**src/rtl/lut_array_cfg.sv**
```systemverilog
// Array of K-input LUT tiles loaded from a serial bitstream under valid/ready.
// Each tile is combinational or registered depending on its config mode bit.
module lut_array_cfg #(
  parameter int unsigned NUM_TILES  = 4,
  parameter int unsigned LUT_INPUTS = 5
) (
  input  logic                            clock,
  input  logic                            reset,
  input  logic                            cfg_start,
  input  logic                            cfg_valid,
  input  logic                            cfg_bit,
  output logic                            cfg_ready,
  output logic                            cfg_done,
  input  logic [NUM_TILES*LUT_INPUTS-1:0] tile_in,
  output logic [NUM_TILES-1:0]            tile_out
);

  localparam int unsigned TT_W       = 2 ** LUT_INPUTS;
  localparam int unsigned CFG_W      = TT_W + 1;
  localparam int unsigned TOTAL_BITS = NUM_TILES * CFG_W;
  localparam int unsigned CNT_W      = $clog2(TOTAL_BITS + 1);
  localparam logic [CNT_W-1:0] LastIdx = CNT_W'(TOTAL_BITS - 1);

  typedef enum logic [1:0] {
    StIdle,
    StLoad,
    StActive
  } state_e;

  state_e                state_q, state_d;
  logic [CNT_W-1:0]      cnt_q, cnt_d;
  logic [TOTAL_BITS-1:0] cfg_q, cfg_d;
  logic [NUM_TILES-1:0]  q_q, q_d;
  logic [NUM_TILES-1:0]  lut_d;
  logic [NUM_TILES-1:0]  mode;
  logic                  accept;

  // A start request in the same cycle wins over a valid bit, which is dropped.
  assign accept = (state_q == StLoad) && cfg_valid && !cfg_start;

  always_comb begin
    state_d = state_q;
    cnt_d   = cnt_q;
    cfg_d   = cfg_q;
    if (cfg_start) begin
      state_d = StLoad;
      cnt_d   = '0;
    end else if (accept) begin
      cfg_d[cnt_q] = cfg_bit;
      if (cnt_q == LastIdx) begin
        state_d = StActive;
        cnt_d   = '0;
      end else begin
        cnt_d = cnt_q + CNT_W'(1);
      end
    end
  end

  for (genvar t = 0; t < NUM_TILES; t++) begin : g_tile
    logic [CFG_W-1:0]      tile_cfg;
    logic [TT_W-1:0]       truth;
    logic [LUT_INPUTS-1:0] sel;

    assign tile_cfg = cfg_q[t*CFG_W +: CFG_W];
    assign truth    = tile_cfg[TT_W-1:0];
    assign sel      = tile_in[t*LUT_INPUTS +: LUT_INPUTS];
    assign lut_d[t] = truth[sel];
    assign mode[t]  = tile_cfg[TT_W];
  end

  // Tile flops only track the LUT while evaluating; leaving ACTIVE clears them.
  always_comb begin
    q_d      = '0;
    tile_out = '0;
    if (state_q == StActive) begin
      tile_out = (mode & q_q) | (~mode & lut_d);
      if (!cfg_start) begin
        q_d = lut_d;
      end
    end
  end

  assign cfg_ready = (state_q == StLoad);
  assign cfg_done  = (state_q == StActive);

  always_ff @(posedge clock) begin
    if (reset) begin
      state_q <= StIdle;
      cnt_q   <= '0;
      cfg_q   <= '0;
      q_q     <= '0;
    end else begin
      state_q <= state_d;
      cnt_q   <= cnt_d;
      cfg_q   <= cfg_d;
      q_q     <= q_d;
    end
  end

  cnt_in_range_a: assert property (@(posedge clock) disable iff (reset)
    (state_q == StLoad) |-> (cnt_q <= LastIdx));

endmodule
```
**config.mk**
```make
export PLATFORM = ihp-sg13g2
export DESIGN_NAME = lut_array_cfg
export DESIGN_NICKNAME = d
export VERILOG_FILES = /design/src/rtl/lut_array_cfg.sv
export SDC_FILE = /design/constraint.sdc
export NUM_CORES = 1
export LEC_CHECK = 0
export CORE_AREA = 18 18 166 228
export CTS_CLUSTER_SIZE = 5
export DETAILED_ROUTE_END_ITERATION = 10
export DIE_AREA = 0 0 184 246
export DONT_BUFFER_PORTS = 1
export PLACE_DENSITY = 0.67
export SETUP_SLACK_MARGIN = 0.1
export SYNTH_ARGS = -nofsm -noshare
export SYNTH_HDL_FRONTEND = slang
export SYNTH_SLANG_ARGS = --single-unit
export TNS_END_PERCENT = 1
```
**constraint.sdc**
```tcl
create_clock -name clock -period 1.76 [get_ports clock]
set_input_delay 0.352 -clock clock [delete_from_list [all_inputs] [get_ports clock]]
set_output_delay 0.352 -clock clock [all_outputs]
set_load 0.01 [all_outputs]
```
==> reports/qor.yml, run 1 <==
status: "finished with violations"
violations: "fanout limit"
slew_headroom_pct: 85.5
synth_comb_area_leader: "simple AND/OR/NAND/NOR gates"
drt-total-wl_mm: 33.8
grt_antenna_before_repair: 0
final_core_util_pct: 56.3
timing.final.crit_share_pct: 93.9
cp.arrival_ns: 1.30
die_w_um: 184
root_buffer: "buf_8"
cts_tree: "done"
vias: 7310
initial_utilization_pct: 49.4
peakVddDrop_v: 0.00447
dp_hpwl_mm: 23.0
max_slew.worst_pin.slew_ns: 0.363
max_cap_violations: 0
power_density_mw_per_mm2: 498
max_clock_freq_ghz: 0.605
grt_pass1_wl_mm: 50.7
finalNonFillerCells: 1098
routedWlPerCell_um: 30.8
reg2reg_setup_slack_ns: 0.26
metal4_length_mm: 1.44
finalPower_uw: 8600
grt_max_degree: 135
whs_ns: 0.0480
die_area_mm2: 0.0453
worstSkewPairLatency_ns: 0.37
cts-buffers-inserted: 49
drtIter0Drc: 484
rows: 55
ys_seq_elements: 146
drv_fanout: 1
cts_num_sinks: 146
avgSynthCellArea_um2: 16.3
setup_viol: 0
grt_pass1_vias: 7101
start_kind: "register"
core_mm2: 0.0306
crit_slowest_cell: "or4_1"
hold_buffers: 0
syn_area_mm2: 0.0151
clkSlewWorstSetupHoldPaths_ns: 0.03
r2r_cells: 6
cellLeakagePower_uw: 0.917
tns_ns: 0
port-buffer-count: 0
hold_path_depth: 1
ys_seq_area_share_pct: 47.3
antenna_cells: 0
max_stage_delay_ns: 0.23
viasPerCell: 6.66
io_pins: 31
gr-total-overflow: 0
drc: 0
hold_end: "cfg_q[75]"
r2r_start: "state_q[0]"
rsz0062_at_grt: "yes"
h-tree-depth: 5
place_inst: 1034
ys_types: 31
critical_path_class: "reg2out"
final_max_slew_viol_count: 0
required_ns: 1.41
synth_area_leader_cell: "dfrbpq_1"
postRouteAntennaNets: 0
wl_metal3_mm: 14.4
hold_path_class: "in2reg"
finalWeightedCongestion: 0.451
wl_metal2_mm: 18.0
drive_gt1_share_pct: 8.74
synth.mux.area_fraction_pct: 9.06
synth_area_leaders: "dfrbpq_1, o21ai_1, nand3_1"
min_from: "reset"
die-height_um: 246
yosysWarnings: 1
dr.pass1.iters: 5
grt_usage_pct: 9.96
area_growth_syn_to_layout_pct: 14.1
yosys.area.top_type_share_pct: 47.3
fin_crit_ns: 1.65
skew_ns: 0.00451
cts_buffer_depth: 3
synthSimpleGateAreaFrac_pct: 19.2
reg2reg_to: "cfg_q[30]"
fin_nets: 1111
synth_cells: 930
finalHoldViolations: 0
crit_chain: "mux2_1 > mux4_1 > nor3_2 > or4_1 > o21ai_1"
synthXorXnorAreaFrac_pct: 0.672
synth_compound_area_share_pct: 16.6
worst_setup_path_end_kind: "output pin"
tap_cells: 0
crit_fanout: 2
## stage by stage
| stage | area [um^2] | setup slack [ns] |
|---|---|---|
| 3_5_place_dp | 15600 | 0.184 |
| 3_3_place_gp | 15600 | 0.182 |
| 2_1_floorplan | 16200 | 0.236 |
| 5_1_grt | 17300 | 0.00530 |
| 6_report | 17300 | 0.108 |
| 4_1_cts | 17200 | 0.0408 |
## timing repair
action	4_1_cts	5_1_grt
pin swaps	0	2
endpoints found under the setup margin	3	4
setup buffers	0	1
resized for setup	1	5
## critical path, delay by kind of cell (launching register included)
family,cells,cell delay (ns)
flip-flops,1,0.21
AND/OR/NAND/NOR,2,0.27
AO/OA/AOI/OAI,1,0.18
multiplexers,2,0.28
## worst max path at each step
stage,start,endpoint,slack [ns],cells after the start
after CTS,cfg_q[26],tile_out[0],0.04,6
after global routing,cfg_q[47],tile_out[1],0.005,5
after global placement,tile_in[11],tile_out[2],0.18,5
after floorplan,tile_in[17],tile_out[3],0.24,7
after detailed placement,tile_in[11],tile_out[2],0.18,5
final,cfg_q[46],tile_out[1],0.11,5
## cell type report
type | count | area (um^2)
clock inverters | 14 | 76.2
clock buffers | 49 | 1500
flip-flops and latches | 146 | 7150
fillers | 1685 | 13400
tie cells | 146 | 1060
multi-input cells | 670 | 6910
repair buffers | 63 | 499
inverters | 10 | 56.2
## metal layers
layer   up-vias  share of wire (%)  GRT usage (%)
Metal4        2                4.3          0.320
Metal2     3482                 53           26.0
Metal3      220                 42           14.7
Metal1     3606                  -              -
Metal5        -              0.018              0
## placed cells by master, fill, tap and decap left out, types with 7 or more instances in the layout
| cell | instances |
|---|---|
| a21oi_1 | 131 |
| and2_1 | 8 |
| buf_1 | 51 |
| buf_16 | 16 |
| buf_2 | 10 |
| buf_8 | 34 |
| dfrbpq_1 | 145 |
| inv_1 | 23 |
| mux2_1 | 65 |
| nand2_1 | 8 |
| nand2b_1 | 17 |
| nand3_1 | 136 |
| nand4_1 | 7 |
| nor2_1 | 45 |
| nor2_2 | 19 |
| nor2b_1 | 16 |
| nor3_1 | 19 |
| nor4_1 | 15 |
| o21ai_1 | 145 |
| or2_1 | 11 |
| tiehi | 146 |
## kinds of logic after synthesis
group | count (synthesis)
buf+inv | 113
xor+xnor | 7
flops | 146
compound gates | 276
simple gates | 317
other cells | 1
mux | 70
## synthesized netlist by cell type, drive strengths merged
library cell  instances
nand2b               18
mux4                  5
xnor2                 5
nand3               136
nand4                 7
dfrbpq              146
nor3                 22
a21oi               131
nor4                 17
or4                   1
and3                  1
and2                  8
nand2                14
o21ai               145
nor2b                18
tiehi                 1
inv                  10
mux2                 65
xor2                  2
nor2                 64
buf                 103
or2                  11
## sequential cells by signal, indices dropped and copies added (netlist names)
name	cells
cnt_q	8
state_q	2
q_q	4
cfg_q	132
## report_power, final
part	switching, uW	internal (uW)
Clock	1230	2720
Sequential	1.75	4500
Combinational	82.1	75.2
Note: power is estimated with default switching activity, not from simulation.
==> inputs of run 2 (changes only) <==
Settings changed: CORE_AREA 18 18 166 228 to 18 18 153 209, DIE_AREA 0 0 184 246 to 0 0 171 227, PLACE_DENSITY 0.67 to 0.79.
==> run 2 against run 1 <==
  * The flow still finishes with violations (fanout limit)
  * Die area is 14% lower
  * Sequential cell count stayed put
  * Core utilization is 12 points higher
  * Critical path type is now reg2reg
  * Critical endpoint is now q_q[0]
  * Largest cell class unchanged
==> reports/qor.yml, run 2 (synthesized netlist as in run 1, its figures left out) <==
required_ns: 2.01
rsz0062_at_grt: "yes"
fillers: 1193
routedWlPerCell_um: 30.4
h-tree-depth: 5
max_cap_violations: 0
hold_end: "cfg_q[92]"
status: "finished with violations"
worst_setup_path_end_kind: "register"
finalNonFillerCells: 1116
viasPerCell: 6.81
largest_reg_flops: 132
p_int_uw: 7300
timing.final.crit_share_pct: 96.1
tap_cells: 0
die_area_mm2: 0.0388
fin_nets: 1129
skew_ns: 0.00606
hold_path_class: "in2reg"
reg2reg_setup_slack_ns: 0.07
vias: 7605
hold_path_depth: 1
drtIter0Drc: 752
critical_path_class: "reg2reg"
final_max_slew_viol_count: 0
cp.arrival_ns: 1.94
peakVddDrop_v: 0.00567
r2r_cells: 16
layout_commonest_cell: "tiehi"
setup_viol: 0
grt_usage_pct: 11.9
wl_metal3_mm: 13.6
dp_hpwl_mm: 22.4
grt_antenna_before_repair: 0
clkSlewWorstSetupHoldPaths_ns: 0.03
register_area_mm2: 0.00716
hold_buffers: 0
power_density_mw_per_mm2: 494
place_inst: 1041
cts-buffers-inserted: 49
dr.pass1.iters: 5
initial_utilization_pct: 59.5
drive_gt1_share_pct: 8.60
switching_share_pct: 15.2
reg2reg_to: "q_q[0]"
r2r_start: "cfg_q[2]"
io_pins: 31
min_from: "reset"
layout_common_cells: "tiehi, o21ai_1, dfrbpq_1"
cts_tree: "done"
wl_metal2_mm: 17.5
drc: 0
die_w_um: 171
violations: "fanout limit"
postRouteAntennaNets: 0
multi_input_area_mm2: 0.00694
finalHoldViolations: 0
metal4_length_mm: 2.68
clockPowerShare_pct: 45.7
reg.largest.list: "cfg_q (132), cnt_q (8), q_q (4)"
drt-total-wl_mm: 33.9
root_buffer: "buf_8"
power_frac_seq_pct: 52.3
fin_crit_ns: 1.69
finalWeightedCongestion: 0.462
core_mm2: 0.0254
area_growth_syn_to_layout_pct: 15.1
grt_max_degree: 135
p_sw_uw: 1310
share_comb_of_total_power_pct: 2.0
gr-total-overflow: 0
start_kind: "register"
die-height_um: 227
cellLeakagePower_uw: 0.600
worstSkewPairLatency_ns: 0.37
grt_pass1_wl_mm: 51.5
crit_fanout: 2
grt_pass1_vias: 7203
cts_num_sinks: 146
antenna_cells: 0
slew_headroom_pct: 80.3
cts_buffer_depth: 3
tns_ns: 0
max_slew.worst_pin.slew_ns: 0.494
drv_fanout: 1
largest-register: "cfg_q"
whs_ns: 0.0469
finalPower_uw: 8600
port-buffer-count: 0
rows: 50
max_clock_freq_ghz: 0.591
run 2: through the flow:
stage                     utilization [%]  cell area, um^2  setup WS (ns)
after floorplan                         -            16200          0.236
after global placement               61.7            15700          0.175
after detailed placement             61.7            15700          0.166
after CTS                            68.0            17300         0.0144
after global routing                 68.5            17400        -0.0585
final                                68.5            17400         0.0690
run 2: area by class of cell:
class	instances	area share, %
inverters	10	0.323
flip-flops and latches	146	41.1
clock inverters	14	0.438
tie cells	146	6.09
multi-input cells	670	39.9
clock buffers	49	8.64
repair buffers	81	3.52
run 2: power by group through the flow:
| stage | logic (uW) | registers (uW) | clock network [uW] |
|---|---|---|---|
| 6_report | 171 | 4500 | 3930 |
| 2_1_floorplan | 205 | 4540 | 0 |
| 4_1_cts | 146 | 4500 | 3920 |
| 5_1_grt | 188 | 4500 | 4080 |
| 3_5_place_dp | 143 | 4540 | 0 |
| 3_3_place_gp | 142 | 4540 | 0 |
run 2: worst max-delay path by stage:
stage                 from           to  slack (ns)  cells past startpoint
2_1_floorplan  tile_in[17]  tile_out[3]        0.24                      7
3_3_place_gp   tile_in[11]  tile_out[2]        0.18                      5
3_5_place_dp     cfg_start   cfg_q[103]        0.17                      8
4_1_cts         state_q[1]  tile_out[1]        0.01                      4
5_1_grt          cfg_q[31]       q_q[0]       -0.06                     16
6_report          cfg_q[2]       q_q[0]        0.07                     16
run 2: what timing repair did:
| action | in CTS | in global routing |
|---|---|---|
| setup buffers | 0 | 12 |
| gates cloned | 0 | 0 |
| endpoints found under the setup margin | 4 | 7 |
| pin swaps | 0 | 6 |
| resized for setup | 2 | 8 |
run 2: routing by layer:
| metal | part of all wire, % | GRT usage (%) |
|---|---|---|
| Metal2 | 52 | 32.2 |
| Metal4 | 7.9 | 0.150 |
| Metal5 | 0.27 | 0 |
| Metal3 | 40 | 16.6 |
run 2: worst max-delay path, cell delays in order (launching register included):
cell and delay, ns:
dfrbpq_1 0.20, mux2_1 0.13, nor3_1 0.10, nor4_1 0.08, nor4_2 0.21, buf_1 0.11
buf_1 0.07, buf_1 0.08, buf_1 0.07, buf_1 0.07, buf_1 0.07, buf_1 0.06
buf_1 0.08, buf_1 0.08, buf_1 0.07, buf_1 0.07, nor2_1 0.04
==> inputs of run 3 (changes only) <==
Settings changed: CORE_AREA 18 18 153 209 to 30 30 165 221, DIE_AREA 0 0 171 227 to 0 0 195 251, MAX_ROUTING_LAYER set to Metal4.
Clock period 1.76 ns to 1.8 ns, I/O delays scaled along.
==> run 3 against run 2 <==
  * The run still ends with fanout limit unresolved
  * Die area is 26% higher
  * Register-to-register slack better by 0.18 ns
  * Combinational power is 9.9% lower
  * Critical path depth down 11
  * Non-clock buffer count decreased by 21
  * Clock power shrank 2%
  * Clock-buffer cell count is the same
  * Largest cell class unchanged
==> reports/qor.yml, run 3 (synthesized netlist as in run 1, its figures left out) <==
status: "finished with violations"
violations: "fanout limit"
io_pins: 31
grt_antenna_before_repair: 0
port-buffer-count: 0
largest-register: "cfg_q"
die_area_mm2: 0.0489
cts_buffer_depth: 3
grt_max_degree: 135
gr-total-overflow: 0
max_slew.worst_pin.slew_ns: 0.390
largest_reg_flops: 132
cts-buffers-inserted: 49
routedWlPerCell_um: 31.0
reg.largest.list: "cfg_q (132), cnt_q (8), q_q (4)"
root_buffer: "buf_8"
area_growth_syn_to_layout_pct: 14.2
max_stage_delay_ns: 0.23
share_comb_of_total_power_pct: 1.8
layout_commonest_cell: "tiehi"
final_cell_area_mm2: 0.0173
register_area_mm2: 0.00717
cp.arrival_ns: 1.30
required_ns: 1.44
viasPerCell: 6.82
clkSlewWorstSetupHoldPaths_ns: 0.03
antenna_cells: 0
die-height_um: 251
p_sw_uw: 1270
finalWeightedCongestion: 0.605
postRouteAntennaNets: 0
cts_tree: "done"
finalNonFillerCells: 1095
multi_input_area_mm2: 0.00693
finalPower_uw: 8400
power_density_mw_per_mm2: 486
tns_ns: 0
fillers: 1237
grt_usage_pct: 12.8
final_core_util_pct: 68.0
setup_viol: 0
crit_slowest_cell: "or4_1"
rows: 50
timing.final.crit_share_pct: 92.3
hold_path_class: "in2reg"
crit_chain: "mux2_1 > mux4_1 > nor3_1 > or4_1 > o21ai_1"
dp_hpwl_mm: 22.9
grt_pass1_vias: 7140
worstSkewPairLatency_ns: 0.37
cts_num_sinks: 146
rsz0062_at_grt: "yes"
die_w_um: 195
vias: 7464
switching_share_pct: 15.1
cellLeakagePower_uw: 0.601
slew_headroom_pct: 84.5
crit_fanout: 2
drc: 0
place_inst: 1030
power_frac_seq_pct: 52.4
worst_setup_path_end_kind: "output pin"
dpl_cell_area_mm2: 0.0156
p_int_uw: 7130
layout_common_cells: "tiehi, o21ai_1, dfrbpq_1"
core_mm2: 0.0254
tap_cells: 0
max_clock_freq_ghz: 0.602
critical_path_class: "reg2out"
drv_fanout: 1
max_cap_violations: 0
drtIter0Drc: 719
drt-total-wl_mm: 33.9
fin_crit_ns: 1.66
skew_ns: 0.00623
grt_pass1_wl_mm: 51.3
hold_buffers: 0
final_max_slew_viol_count: 0
fin_nets: 1108
drive_gt1_share_pct: 9.04
h-tree-depth: 5
peakVddDrop_v: 0.00874
clockPowerShare_pct: 45.8
finalHoldViolations: 0
initial_utilization_pct: 59.5
start_kind: "register"
dr.pass1.iters: 4
==> run 3: cell types whose count changed in the layout (fill, tap and decap cells not counted), moves of 3 or more <==
cell and delta:
buf_4 +3, buf_1 -22, dfrbpq_1 -4, dfrbpq_2 +4
==> run 3: final timing paths <==
check	from	end	slack (ns)	cells after the start
setup / recovery	cfg_q[41]	tile_out[1]	0.14	5
hold / removal	reset	cfg_q[92]	0.06	1
setup reg to reg	state_q[0]	cfg_q[50]	0.25	6
hold reg to reg	cfg_q[74]	cfg_q[74]	0.30	2
==> run 3: worst max-delay path, delay by kind of cell, from the launching register on <==
family | cells | cell delay [ns]
AOI/OAI and AO/OA | 1 | 0.19
muxes | 2 | 0.29
DFF | 1 | 0.19
and+or+nand+nor | 2 | 0.27
==> run 3: stage by stage <==
step | hold WS [ns] | setup slack (ns)
2_1_floorplan | 0.285 | 0.260
3_3_place_gp | 0.294 | 0.187
3_5_place_dp | 0.298 | 0.175
4_1_cts | 0.0832 | 0.00493
5_1_grt | 0.0630 | 0.0626
6_report | 0.0560 | 0.139
==> run 3: area by class of cell <==
type,instances,share of cell area [%]
inverter,10,0.326
tie,146,6.14
multi-input combinational,670,40.1
clock inverter,14,0.441
sequential,146,41.5
timing repair buffer,60,2.77
clock buffer,49,8.71
==> run 3: power by group through the flow <==
stage          clock, uW  sequential, uW  combinational, uW
2_1_floorplan          0            4440                200
3_3_place_gp           0            4440                139
3_5_place_dp           0            4440                140
4_1_cts             3840            4400                141
5_1_grt             3990            4400                168
6_report            3840            4400                154
==> run 3: routing by layer <==
| metal | GRT usage (%) | up-vias | routed length [um] |
|---|---|---|---|
| Metal1 | - | 3596 | - |
| Metal4 | 0.594 | 0 | 2170 |
| Metal5 | - | - | 0 |
| Metal3 | 12.9 | 326 | 13800 |
| Metal2 | 24.9 | 3542 | 18000 |
==> run 3: what timing repair did <==
action	CTS	global route
setup buffers	0	2
setup endpoints to repair	4	4
gates resized for setup	1	12
pin swaps	0	7
